[src/rtl/npu_ahb_master.sv]
// npu_ahb_master: AHB-Lite initiator issuing single-word NONSEQ transfers
// from a small command FIFO. Optional hready timeout: NPU_AHB_MST_TIMEOUT_EN.
module npu_ahb_master #(
    parameter int CMD_FIFO_DEPTH = 2,
    parameter int TIMEOUT_CYCLES = 64
) (
    input  logic        clk,
    input  logic        reset,
    input  logic        cmd_valid,
    output logic        cmd_ready,
    input  logic        cmd_write,
    input  logic [31:0] cmd_addr,
    input  logic [31:0] cmd_wdata,
    output logic        rsp_valid,
    output logic [31:0] rsp_rdata,
    output logic        rsp_err,
    output logic        rsp_timeout,
    output logic [31:0] ahb_m0_haddr_o,
    output logic        ahb_m0_hwrite_o,
    output logic [2:0]  ahb_m0_hsize_o,
    output logic [2:0]  ahb_m0_hburst_o,
    output logic [3:0]  ahb_m0_hprot_o,
    output logic [1:0]  ahb_m0_htrans_o,
    output logic        ahb_m0_hmastlock_o,
    output logic [31:0] ahb_m0_hwdata_o,
    input  logic        ahb_m0_hready_i,
    input  logic        ahb_m0_hresp_i,
    input  logic [31:0] ahb_m0_hrdata_i
);
    localparam int AW = (CMD_FIFO_DEPTH > 1) ? $clog2(CMD_FIFO_DEPTH) : 1;
    localparam int CW = AW + 1;
    localparam logic [CW-1:0] FULL = CW'(CMD_FIFO_DEPTH);
    localparam logic [1:0] HT_IDLE = 2'b00;
    localparam logic [1:0] HT_NONSEQ = 2'b10;

    typedef enum logic [1:0] {S_IDLE, S_ADDR, S_DATA, S_RESP} state_t;

    state_t        r_state;
    logic [64:0]   r_mem [CMD_FIFO_DEPTH];
    logic [AW-1:0] r_wptr;
    logic [AW-1:0] r_rptr;
    logic [CW-1:0] r_count;
    logic [31:0]   r_haddr;
    logic          r_hwrite;
    logic [1:0]    r_htrans;
    logic [31:0]   r_hwdata;
    logic [31:0]   r_wdata;
    logic          r_rsp_valid;
    logic [31:0]   r_rsp_rdata;
    logic          r_rsp_err;
    logic          w_push;
    logic          w_pop;
    logic [64:0]   w_head;
    logic          w_busy;
    logic          w_abort;

    assign cmd_ready = (r_count != FULL);
    assign w_push = cmd_valid & cmd_ready;
    assign w_pop = (r_state == S_IDLE) && (r_count != '0);
    assign w_head = r_mem[r_rptr];
    assign w_busy = (r_state == S_ADDR) || (r_state == S_DATA);

    assign ahb_m0_haddr_o = r_haddr;
    assign ahb_m0_hwrite_o = r_hwrite;
    assign ahb_m0_hsize_o = 3'b010;
    assign ahb_m0_hburst_o = 3'b000;
    assign ahb_m0_hprot_o = 4'b0011;
    assign ahb_m0_htrans_o = r_htrans;
    assign ahb_m0_hmastlock_o = 1'b0;
    assign ahb_m0_hwdata_o = r_hwdata;
    assign rsp_valid = r_rsp_valid;
    assign rsp_rdata = r_rsp_rdata;
    assign rsp_err = r_rsp_err;

`ifdef NPU_AHB_MST_TIMEOUT_EN
    localparam int TW = $clog2(TIMEOUT_CYCLES + 1);
    logic [TW-1:0] r_tcnt;
    logic          r_rsp_timeout;

    assign w_abort = w_busy & ~ahb_m0_hready_i
                   & (r_tcnt == TW'(TIMEOUT_CYCLES - 1));
    assign rsp_timeout = r_rsp_timeout;

    // Count consecutive wait cycles of the current bus phase.
    always_ff @(posedge clk or posedge reset) begin
        if (reset)
            r_tcnt <= '0;
        else if (w_busy && !ahb_m0_hready_i)
            r_tcnt <= r_tcnt + 1'b1;
        else
            r_tcnt <= '0;
    end

    // Timeout flag: set by an abort, cleared by a normal completion.
    always_ff @(posedge clk or posedge reset) begin
        if (reset)
            r_rsp_timeout <= 1'b0;
        else if (w_abort)
            r_rsp_timeout <= 1'b1;
        else if (r_state == S_DATA && ahb_m0_hready_i)
            r_rsp_timeout <= 1'b0;
    end
`else
    assign w_abort = 1'b0;
    assign rsp_timeout = 1'b0;
`endif

    // Command storage; contents are don't-care while the FIFO is empty.
    always_ff @(posedge clk) begin
        if (w_push)
            r_mem[r_wptr] <= {cmd_write, cmd_addr, cmd_wdata};
    end

    // FIFO pointers and occupancy.
    always_ff @(posedge clk or posedge reset) begin
        if (reset) begin
            r_wptr <= '0;
            r_rptr <= '0;
            r_count <= '0;
        end else begin
            if (w_push)
                r_wptr <= r_wptr + 1'b1;
            if (w_pop)
                r_rptr <= r_rptr + 1'b1;
            r_count <= r_count + CW'(w_push) - CW'(w_pop);
        end
    end

    // Transfer FSM with registered bus and response outputs.
    always_ff @(posedge clk or posedge reset) begin
        if (reset) begin
            r_state <= S_IDLE;
            r_haddr <= '0;
            r_hwrite <= 1'b0;
            r_htrans <= HT_IDLE;
            r_hwdata <= '0;
            r_wdata <= '0;
            r_rsp_valid <= 1'b0;
            r_rsp_rdata <= '0;
            r_rsp_err <= 1'b0;
        end else begin
            r_rsp_valid <= 1'b0;
            unique case (r_state)
                S_IDLE: begin
                    if (w_pop) begin
                        r_hwrite <= w_head[64];
                        r_haddr <= w_head[63:32];
                        r_wdata <= w_head[31:0];
                        r_htrans <= HT_NONSEQ;
                        r_state <= S_ADDR;
                    end
                end
                S_ADDR: begin
                    if (ahb_m0_hready_i) begin
                        r_htrans <= HT_IDLE;
                        r_hwdata <= r_hwrite ? r_wdata : 32'h0;
                        r_state <= S_DATA;
                    end else if (w_abort) begin
                        r_htrans <= HT_IDLE;
                        r_rsp_valid <= 1'b1;
                        r_rsp_rdata <= '0;
                        r_rsp_err <= 1'b1;
                        r_state <= S_RESP;
                    end
                end
                S_DATA: begin
                    if (ahb_m0_hready_i) begin
                        r_rsp_valid <= 1'b1;
                        r_rsp_rdata <= r_hwrite ? 32'h0 : ahb_m0_hrdata_i;
                        r_rsp_err <= ahb_m0_hresp_i;
                        r_state <= S_RESP;
                    end else if (w_abort) begin
                        r_rsp_valid <= 1'b1;
                        r_rsp_rdata <= '0;
                        r_rsp_err <= 1'b1;
                        r_state <= S_RESP;
                    end
                end
                S_RESP: r_state <= S_IDLE;
                default: r_state <= S_IDLE;
            endcase
        end
    end
endmodule
[config.mk]
export PLATFORM = ihp-sg13g2
export DESIGN_NAME = npu_ahb_master
export DESIGN_NICKNAME = d
export VERILOG_FILES = /design/src/rtl/npu_ahb_master.sv
export SDC_FILE = /design/constraint.sdc
export NUM_CORES = 1
export LEC_CHECK = 0
export BUFFER_PORTS_ARGS = -buffer_cell sg13g2_buf_4
export CAP_MARGIN = 10
export CORE_AREA = 18 18 205 208
export CTS_CLUSTER_SIZE = 4
export DETAILED_ROUTE_END_ITERATION = 7
export DIE_AREA = 0 0 223 226
export PLACE_DENSITY_LB_ADDON = 0.3
export SYNTH_ARGS = -nofsm -noshare
export SYNTH_HDL_FRONTEND = slang
export SYNTH_SLANG_ARGS = --single-unit
[constraint.sdc]
create_clock -name clk -period 6.7 [get_ports clk]
set_clock_uncertainty 0.15 [all_clocks]
set_input_delay 1.34 -clock clk [delete_from_list [all_inputs] [get_ports clk]]
set_output_delay 1.34 -clock clk [all_outputs]
set_load 0.02 [all_outputs]
---- After elaboration in Yosys (flattened, before gate mapping) ----
Memory sizes are Yosys's and may differ from the RTL's. A register that Yosys moved wholly into a read port is not among the register bits.
Index checks and enable logic that the tools add are counted.
W data, S select, Z words.
cells by class
  add/subtract/negate cells ............... 4
  eq/ne operators ......................... 7
  multiplexer cells ....................... 15
  bitwise gates (word level) .............. 1
  reduce and logical (&&, ||, !) cells .... 9
operators with widths
  operator               count
  $mux W32               3
  $mux W2                5
  $ne A2 B2 Y1 const B   4
  $pmux W2 S4            1
  $reduce_and A2 Y1      3
  $reduce_and A3 Y1      2
  $mux W1                5
  $eq A2 B2 Y1 const B   2
  $pmux W2 S2            1
  $reduce_bool A2 Y1     2
  $add A1 B1 Y1 const B  2
  $add A2 B1 Y2          1
  $eq A2 B1 Y1 const B   1
  $logic_not A2 Y1       1
  $sub A2 B1 Y2          1
  $and A1 B1 Y1          1
  $logic_and A1 B1 Y1    1
storage, ports and cells
  bits in registers ....................... 74
  RAM bits ................................ 130
  output and inout bits ................... 114
  memories kept ........................... 1
memories
  memory  words  bits a word  rd ports  clocked after memory_dff  wr ports  RTL line  RTL
  r_mem   2      65           1         1                         1         39        logic [64:0] r_mem [CMD_FIFO_DEPTH];

---- Depth between registers and ports, before layout ----
Gate-level depths: netlist (run 1).
  depth after elaboration ................. 4
  gate-level depth with buffers ........... 7
  mapped depth without buffers ............ 4

---- Worst setup path before layout (run 1) ----
Ideal clock, no wire load.
  path type ............................... input port to flip-flop
  from .................................... in cmd_valid
  to ...................................... mem r_mem[0][25]
  arrival ................................. 1.872 ns
  data required time ...................... 6.428 ns
  slack ................................... 4.557 ns
  cell stages on the path ................. 5
  path buffers ............................ 2
  cells stage by stage .................... inv_1 > nor3_2 > buf_8 > buf_8 > mux2_1
between the ends
  word-level cells in the longest chain between the ends .. 3
RTL lines
  element                        RTL line  RTL
  start, declared                9         input logic cmd_valid,
  $and A1 B1 Y1                  58        assign w_push = cmd_valid & cmd_ready;
  $mux W1                        110       if (w_push)
  $mux W1 (not written as such)  111       r_mem[r_wptr] <= {cmd_write, cmd_addr, cmd_wdata};
  end, declared                  39
Every way passes these cells.

==> results_dict.tcl, run 1 <==
set metrics [dict create \
    status "finished with violations" \
    violations "max-fanout violations" \
    setup_viol 0 \
    drv_fanout 1 \
    pwr-share-seq_pct 43.5 \
    slew_viol_final 0 \
    mostFrequentLayoutCell "dfrbpq_1" \
    viasPerCell 5.56 \
    powerDensity_nw_per_um2 284 \
    ys_types 25 \
    grt_pass1_vias 8084 \
    cts_tree "done" \
    fin_crit_ns 2.61 \
    ir_drop_v 0.00423 \
    well_tap_count 0 \
    grt_pass1_wl_mm 58.5 \
    fin_area_sq_um 28700 \
    clock_path_buffers 3 \
    syn_to_final_growth_pct 38.9 \
    ys_top_cells_by_area "dfrbpq_1 (63%), mux2_1 (23%), nand2_1 (3.4%)" \
    clkLatencyLatePin_ns 0.39 \
    antenna_found_initial 0 \
    metal3_length_mm 17.4 \
    maxCapViolCount 0 \
    die_x_microns 223 \
    ctsHoldBuffers 0 \
    fmax_mhz 383 \
    nNetsFinal 1373 \
    finalHoldViolCount 0 \
    core_area_sq_um 35300 \
    hpwl_mm 26.6 \
    clkPwrFrac_pct 33.9 \
    post-route-period-util_pct 38.9 \
    switching_share_pct 21.4 \
    synth_mux_area_share_pct 23.1 \
    synth.avg_cell_area_sq_um 25.2 \
    cp_data_required_time_ns 6.77 \
    first_pass_iters 4 \
    yosys.area_share.xor_xnor_pct 0.140 \
    syn_inst 820 \
    hold_path_class "reg2reg" \
    cts_root_buffer "buf_8" \
    dpl.cell_count 1185 \
    placed_cell_area_sq_um 24300 \
    syn_area_sq_um 20700 \
    instances_no_fill 1282 \
    dieArea_sq_um 50400 \
    rows 50 \
    initial_core_util_pct 58.6 \
    drive_above_1_share_pct 23.6 \
    cts_sinks 268 \
    port-buffer-count 202 \
    switchingPower_w 0.00174 \
    setup_tns_ns 0 \
    worstMarginPinSlew_ns 0.308 \
    fin_util_pct 81.4 \
    ant_nets 0 \
    synth_comb_area_leader "multiplexers" \
    cp_max_fo 8 \
    drt_wl_total_mm 38.1 \
    cts_setup_buffers 0 \
    synth_area_leader_cell "dfrbpq_1" \
    place_congestion 0.514 \
    ys_seq_area_share_pct 63.5 \
    pin_count 216 \
    grt_max_degree 17 \
    power_frac_comb_pct 22.6 \
    start_kind "primary input" \
    grt_usage_pct 10.0 \
    ctsHtreeMaxLevel 4 \
    wl_per_cell_microns 29.7 \
    synth_top_area_share_pct 63.5 \
    synthSimpleGateAreaFrac_pct 5.48 \
    cts_resized 0 \
    drt_iter0_drc 241 \
    post-route-drc-count 0 \
    diodes 0 \
    grt_overflow_total 0 \
    synth-seq-cells 268 \
    synth_compound_area_share_pct 3.04 \
    finalPower_w 0.00815 \
    end_kind "async pin" \
    arrival_ns 2.68 \
    metal2_length_mm 20.4 \
    wl_metal4_microns 294 \
    rsz0062_at_grt "false" \
    final_cell_mix "dfrbpq_1 (268), mux2_1 (263), buf_4 (202)" \
    power.internal_w 0.00641 \
    slew_headroom_pct 87.7 \
    setup.worst_path.class "in2async" \
    dr_total_vias 7126 \
    yosysWarnings 1 \
    die_h_microns 226 \
    p_leak_nw 734 \
    cts_buffers 84 \
    clkTransAtPathRegs_ns 0.02 \
]
## state kept, by name, summed over array words and instances (netlist names), 2 cells and up
register         cells
r_mem              130
ahb_m0_hwdata_o     32
r_state              2
rsp_rdata           32
ahb_m0_haddr_o      32
r_count              2
r_wdata             32
## path summary, 6_finish.rpt
check / from / end / slack (ns) / cells after the start
setup reg to reg: r_state[0] / ahb_m0_haddr_o[27] / 4.79 / 6
hold reg to reg: ahb_m0_hwdata_o[12] / ahb_m0_hwdata_o[12] / 0.14 / 2
max in group clk: cmd_valid / r_mem[0][49] / 4.18 / 7
hold / removal: ahb_m0_hwdata_o[12] / ahb_m0_hwdata_o[12] / 0.14 / 2
min in group asynchronous: reset / ahb_m0_haddr_o[15] / 1.07 / 2
setup / recovery: reset / rsp_rdata[19] / 4.09 / 7
## final cells by class
cell class | count | area [sq um]
tie | 143 | 1040
multi-input combinational | 476 | 6560
sequential | 268 | 13100
timing repair buffer | 291 | 3580
inverter | 7 | 39.9
clock buffer | 97 | 4380
fill | 1126 | 6560
## critical path: stages
cell	delay (ns)
buf_4	0.06
inv_1	0.08
buf_1	0.20
buf_1	0.26
buf_1	0.25
buf_1	0.25
buf_1	0.23
## cell families after synthesis
group,Yosys count
AO/OA/AOI/OAI,69
XOR/XNOR,2
buffers and inverters,74
flip-flops,268
multiplexers,263
other,2
AND/OR/NAND/NOR,142
## power by group through the flow
stage | Combinational, W | Sequential [W] | Clock (W)
3_3_place_gp | 0.00178 | 0.00353 | 0
6_report | 0.00184 | 0.00354 | 0.00277
5_1_grt | 0.00200 | 0.00361 | 0.00285
4_1_cts | 0.00186 | 0.00355 | 0.00278
3_5_place_dp | 0.00182 | 0.00354 | 0
2_1_floorplan | 0.00123 | 0.00359 | 0
## metrics by stage
step	hold slack [ns]	setup WS, ns
after global routing	0.146	3.99
final	0.137	4.09
after global placement	0.124	3.75
after detailed placement	0.129	3.70
after CTS	0.137	4.08
after floorplan	0.122	2.65
## synth_stat cells (all sizes together)
cell    number
a21o         1
buf         67
dfrbpq     268
inv          7
mux2       263
nand2       97
nand2b      35
nand3        1
nand3b       3
nor2         2
nor2b        2
nor3         1
o21ai       68
or2          1
tiehi        1
tielo        1
xnor2        1
xor2         1
## metal layers
metal	vias to the layer above	track usage (%)	part of all wire (%)
Metal1	3817	-	-
Metal2	3252	24.5	53
Metal3	55	16.3	46
Metal4	2	0.0769	0.77
Metal5	-	0	0.016
No activity file was read; power rests on OpenSTA's default activity.
==> run 2: changes to the inputs <==
- ABC_AREA: not set -> 1
- CORE_AREA: 18 18 205 208 -> 18 18 215 218
- DIE_AREA: 0 0 223 226 -> 0 0 233 236
- clock period: 6.7 -> 2.47 ns (I/O delays scaled with it)
==> run 2 against run 1 <==
  * The flow still finishes with violations (max-fanout violations)
  * Sequential cell count unchanged
  * Synthesized area increased by 3.7%
  * Clock power increased to 2.7 times the previous value
  * Total power increased to 2.6 times the previous value
  * Die area increased by 9.1%
  * Design area increased by 2.6%
  * Worst hold slack got worse by 0.016 ns
  * Wire length increased by 13%
  * Synthesized cell count increased by 44%
  * Register-to-register slack got worse by 3.9 ns
  * Worst setup slack got worse by 3.2 ns
  * Critical endpoint is now ahb_m0_hwrite_o
==> results_dict.tcl, run 2 <==
set metrics [dict create \
    status "finished with violations" \
    violations "max-fanout violations" \
    clock_path_buffers 3 \
    drive_above_1_share_pct 20.5 \
    clkTransAtPathRegs_ns 0.02 \
    grt_max_degree 17 \
    drt_iter0_drc 509 \
    arrival_ns 1.73 \
    fmax_mhz 618 \
    post-route-drc-count 0 \
    diodes 0 \
    top_layer "Metal4" \
    setup.worst_path.class "reg2reg" \
    synth_common_cells "dfrbpq_1 (268), o21ai_1 (229), nand2_1 (145)" \
    drt_wl_total_mm 43.0 \
    dr_total_vias 9262 \
    rsz0062_at_grt "false" \
    ys_types 29 \
    core_area_sq_um 38600 \
    worstMarginPinSlew_ns 0.317 \
    cts_buffers 84 \
    placed_cell_area_sq_um 25100 \
    metal2_length_mm 23.8 \
    well_tap_count 0 \
    register_area_sq_um 13100 \
    port-buffer-count 202 \
    regMostFlops "r_mem" \
    grt_pass1_wl_mm 66.9 \
    fin_util_pct 76.3 \
    hold_path_class "in2reg" \
    post-route-period-util_pct 65.5 \
    die_h_microns 236 \
    setup_viol 0 \
    finalHoldViolCount 0 \
    synth_top_area_share_pct 61.2 \
    ys_seq_area_share_pct 61.2 \
    clkLatencyLatePin_ns 0.39 \
    fin_crit_ns 1.62 \
    largest_register_ffs 130 \
    cts_sinks 268 \
    grt_pass1_vias 9638 \
    nNetsFinal 1761 \
    synth_area_leader_cell "dfrbpq_1" \
    cts_setup_buffers 0 \
    cts_root_buffer "buf_8" \
    die_x_microns 233 \
    rows 52 \
    post-synth-top-count-cell "dfrbpq_1" \
    end_kind "register" \
    synth.avg_cell_area_sq_um 18.1 \
    p_leak_nw 861 \
    synth-seq-cells 268 \
    ir_drop_v 0.0138 \
    finalPower_w 0.0215 \
    antenna_found_initial 0 \
    ctsHoldBuffers 0 \
    wl_per_cell_microns 25.7 \
    setup_tns_ns 0 \
    start_kind "register" \
    drv_fanout 1 \
    yosysWarnings 1 \
    final_cell_mix "dfrbpq_1 (268), o21ai_1 (229), buf_4 (203)" \
    multi_input_area_sq_um 6170 \
    fin_area_sq_um 29500 \
    place_congestion 0.554 \
    wl_metal4_microns 921 \
    grt_usage_pct 10.4 \
    hpwl_mm 30.3 \
    grt_overflow_total 0 \
    setup_slack_ns 0.851 \
    syn_to_final_growth_pct 37.4 \
    synthFlopType "dfrbpq_1" \
    initial_core_util_pct 55.6 \
    ant_nets 0 \
    mostFrequentLayoutCell "dfrbpq_1" \
    cts_tree "done" \
    metal3_length_mm 18.3 \
    dieArea_sq_um 55000 \
    slew_viol_final 0 \
    cp_data_required_time_ns 2.58 \
    powerDensity_nw_per_um2 730 \
    slew_headroom_pct 87.4 \
    syn_area_sq_um 21400 \
    first_pass_iters 4 \
    pin_count 216 \
    pre_cts_ws_ns 0.722 \
    viasPerCell 5.55 \
    maxCapViolCount 0 \
    fillerInstances 1502 \
    ys_top_cells_by_area "dfrbpq_1 (61%), o21ai_1 (9.7%), nand2_1 (4.9%)" \
    ctsHtreeMaxLevel 4 \
    cp_max_fo 8 \
    cts_resized 0 \
    syn_inst 1183 \
]
==> run 2: cell count changes in the layout (fill, tap and decap cells not counted), moves of 4 or more <==
cell / before / now
nor2_1: 1 / 67
nand2b_1: 35 / 66
nor3_1: 0 / 4
a21o_1: 1 / 32
nand3_1: 1 / 34
nor3_2: 1 / 29
nand2_1: 97 / 145
o21ai_1: 68 / 229
inv_1: 6 / 132
a21oi_1: 0 / 67
buf_1: 89 / 135
mux2_1: 263 / 0
==> run 2: metrics by stage <==
step,cells,hold slack [ns]
4_1_cts,1670,0.0890
3_5_place_dp,1573,0.130
2_1_floorplan,1324,0.115
5_1_grt,1670,0.0852
3_3_place_gp,1573,0.125
6_report,1670,0.121
==> run 2: final cells by class <==
type / instances / share of cell area, %
clock buffer: 97 / 14.9
sequential: 268 / 44.6
multi-input combinational: 682 / 20.9
inverter: 139 / 2.71
tie: 143 / 3.52
timing repair buffer: 341 / 13.4
==> run 2: report_power, final <==
part	switching (W)	internal (W)	total (W)
Combinational	0.00270	0.00194	0.00464
Sequential	0.000714	0.00863	0.00935
Clock	0.00187	0.00564	0.00751
Total	0.00528	0.0162	0.0215
==> run 2: layer usage <==
layer	vias up	GRT usage, %
Metal1	4880	-
Metal2	4199	27.5
Metal3	183	15.6
Metal4	0	0.0322
Metal5	-	0
==> run 2: critical path, stage by stage (launching register included) <==
cell,delay (ns)
dfrbpq_1,0.22
inv_2,0.06
nand2_1,0.07
nor2_2,0.20
buf_1,0.27
buf_1,0.21
buf_1,0.16
nor2_1,0.08
a21oi_1,0.08
==> run 2: path summary, 6_finish.rpt <==
path | startpoint | end | slack, ns | cells after the start
worst max-delay path | r_state[0] | ahb_m0_hwrite_o | 0.85 | 8
worst min-delay path | ahb_m0_hrdata_i[17] | rsp_rdata[17] | 0.12 | 3
worst max register to register | r_state[0] | ahb_m0_hwrite_o | 0.85 | 8
worst min register to register | r_mem[1][59] | r_mem[1][59] | 0.13 | 2
max in group asynchronous | reset | ahb_m0_haddr_o[1] | 1.30 | 5
min in group asynchronous | reset | ahb_m0_haddr_o[17] | 0.37 | 3
==> run 2: cell families (layout without fill, tap and decap cells) <==
logic type / after synthesis / count (layout) / share of synthesized area, %
xor gates and xnor gates: 2 / 2 / 0.135
other: 2 / 143 / 0.0677
muxes: 1 / 1 / 0.0931
AOI/OAI and AO/OA: 329 / 329 / 14.5
DFF: 268 / 268 / 61.2
and+or+nand+nor: 350 / 350 / 14.0
buffers and inverters: 231 / 577 / 9.94
==> run 3: changes to the inputs <==
- CORE_AREA: 18 18 215 218 -> 18 18 225 228
- DIE_AREA: 0 0 233 236 -> 0 0 243 246
- clock period: 2.47 -> 1.4 ns (I/O delays scaled with it)
==> run 3 against run 2 <==
  * The run still ends with max-fanout violations unresolved
  * Worst setup slack lost 0.75 ns
  * Combinational power increased by 94%
  * Sequential share of layout area shrank 3.3 points
  * Worst hold slack worse by 0.083 ns
  * Global-route usage down 0.43 points
  * Total power rose by 80%
  * Register-to-register slack got worse by 0.75 ns
  * First-iteration DRC count increased by 0.98%
  * Critical path type unchanged
  * Critical endpoint is now r_mem[0][5]
  * Largest power group unchanged
==> results_dict.tcl, run 3 (same netlist as run 2, synthesis figures left out) <==
set metrics [dict create \
    pre_cts_ws_ns 0.0585 \
    fin_crit_ns 1.30 \
    grt_overflow_total 0 \
    slew_headroom_pct 90.6 \
    die_x_microns 243 \
    diodes 0 \
    drt_iter0_drc 514 \
    switchingPower_w 0.00941 \
    power.internal_w 0.0293 \
    grt_pass1_wl_mm 70.5 \
    violations "max-fanout violations" \
    critical_path.reg2reg.endpoint "r_mem[0][5]" \
    viasPerCell 5.42 \
    cts_sinks 268 \
    nNetsFinal 1897 \
    hpwl_mm 32.0 \
    dieArea_sq_um 59800 \
    ir_drop_v 0.0232 \
    power_frac_comb_pct 23.2 \
    cp_data_required_time_ns 1.49 \
    p_leak_nw 1040 \
    placed_cell_area_sq_um 25800 \
    r2r_slack_ns 0.10 \
    grt_pass1_vias 10123 \
    grt_max_degree 17 \
    post-route-period-util_pct 92.6 \
    clkPwrFrac_pct 34.2 \
    hold_ws_ns 0.0379 \
    initial_core_util_pct 50.0 \
    fmax_mhz 771 \
    start_kind "register" \
    drt_wl_total_mm 45.2 \
    maxCapViolCount 0 \
    rows 55 \
    powerDensity_nw_per_um2 1220 \
    mostFrequentLayoutCell "dfrbpq_1" \
    ctsHtreeMaxLevel 4 \
    die_h_microns 246 \
    final_cell_mix "dfrbpq_1 (268), o21ai_1 (229), buf_4 (222)" \
    use_metal4_pct 0.0717 \
    metal3_usage_pct 14.8 \
    clkTransAtPathRegs_ns 0.02 \
    dr_total_vias 9785 \
    busiest_layer "Metal2" \
    cts_setup_buffers 0 \
    finalHoldViolCount 0 \
    well_tap_count 0 \
    clock_path_buffers 3 \
    clkLatencyLatePin_ns 0.39 \
    arrival_ns 1.39 \
    setup_slack_ns 0.103 \
    worstMarginPinSlew_ns 0.236 \
    core_area_sq_um 42900 \
    grt_usage_pct 9.98 \
    largest_register_ffs 130 \
    fin_area_sq_um 31800 \
    setup.worst_path.class "reg2reg" \
    pin_count 216 \
    first_pass_iters 7 \
    rsz0062_at_grt "false" \
    hold_start "cmd_valid" \
    drive_above_1_share_pct 22.6 \
    end_kind "register" \
    reg2regPathDepth 8 \
    syn_to_final_growth_pct 48.4 \
    regMostFlops "r_mem" \
    port-buffer-count 202 \
    post-route-drc-count 0 \
    cts_buffers 84 \
    wl_per_cell_microns 25.1 \
    switching_share_pct 24.3 \
    hold_end "r_wptr" \
    setup_viol 0 \
    pwr-share-seq_pct 42.6 \
    place_congestion 0.508 \
    antenna_found_initial 0 \
    grt.metal2_usage_pct 26.2 \
    cts_root_buffer "buf_8" \
    status "finished with violations" \
    setup_tns_ns 0 \
    ant_nets 0 \
    slew_viol_final 0 \
    rr_startpoint "r_count[0]" \
    hold_path_class "in2reg" \
    drv_fanout 1 \
    fin_util_pct 74.2 \
    holdPathStages 4 \
    cts_tree "done" \
    cp_max_fo 7 \
]
==> run 3: changes by cell type in the layout (fill, tap and decap cells not counted) <==
cell and delta:
buf_1 -29, buf_4 +19, inv_4 +1, inv_2 -1, buf_2 +30, buf_8 +17
dlygate4sd3_1 +99
==> run 3: worst max-delay path by stage <==
| stage | start | to | slack (ns) | cells past startpoint |
|---|---|---|---|---|
| after floorplan | reset | ahb_m0_haddr_o[0] | 0.16 | 1 |
| after detailed placement | cmd_valid | r_mem[0][61] | 0.06 | 8 |
| after global routing | r_count[0] | r_mem[0][5] | 0.02 | 8 |
| after global placement | cmd_valid | r_mem[0][9] | 0.10 | 8 |
| after CTS | ahb_m0_hwrite_o | ahb_m0_hwrite_o | 0.08 | 2 |
| final | r_count[0] | r_mem[0][5] | 0.10 | 8 |
==> run 3: area by class of cell <==
| cell class | instances | area (sq um) |
|---|---|---|
| inverters | 139 | 802 |
| tie cells | 143 | 1040 |
| flip-flops and latches | 268 | 13100 |
| repair buffers | 477 | 6310 |
| multi-input cells | 682 | 6170 |
| fillers | 1647 | 11100 |
| clock buffers | 97 | 4380 |
==> run 3: power groups by stage <==
| stage | combinational, W | sequential (W) | clock [W] |
|---|---|---|---|
| 6_report | 0.00900 | 0.0165 | 0.0132 |
| 5_1_grt | 0.00999 | 0.0168 | 0.0137 |
| 4_1_cts | 0.00897 | 0.0165 | 0.0133 |
| 3_5_place_dp | 0.00867 | 0.0165 | 0 |
| 3_3_place_gp | 0.00840 | 0.0164 | 0 |
| 2_1_floorplan | 0.00514 | 0.0167 | 0 |
==> run 3: timing repair <==
item / 4_1_cts / 5_1_grt
endpoints found under the setup margin: 0 / 0
hold buffers: 99 / 0
hold endpoints to repair: 164 / 0
gates resized for setup: 0 / 0
==> run 3: metrics by stage <==
stage               power, W  instances
floorplan             0.0219       1324
global placement      0.0248       1610
detailed placement    0.0252       1610
CTS                   0.0388       1806
global route          0.0404       1806
finish                0.0387       1806
==> run 3: routing by layer <==
layer | part of all wire, % | wire, microns | vias to the layer above
Metal1 | - | - | 5155
Metal2 | 56 | 25300 | 4404
Metal3 | 42 | 18800 | 226
Metal4 | 2.6 | 1180 | 0
Metal5 | 0 | 0 | -
==> run 3: critical path, cell delays in order (launching register included) <==
cell and delay [ns]:
dfrbpq_1 0.22, inv_4 0.06, a21oi_2 0.08, nand2b_1 0.09, buf_4 0.15, buf_4 0.12, buf_1 0.12, nand2_1 0.10
o21ai_1 0.06
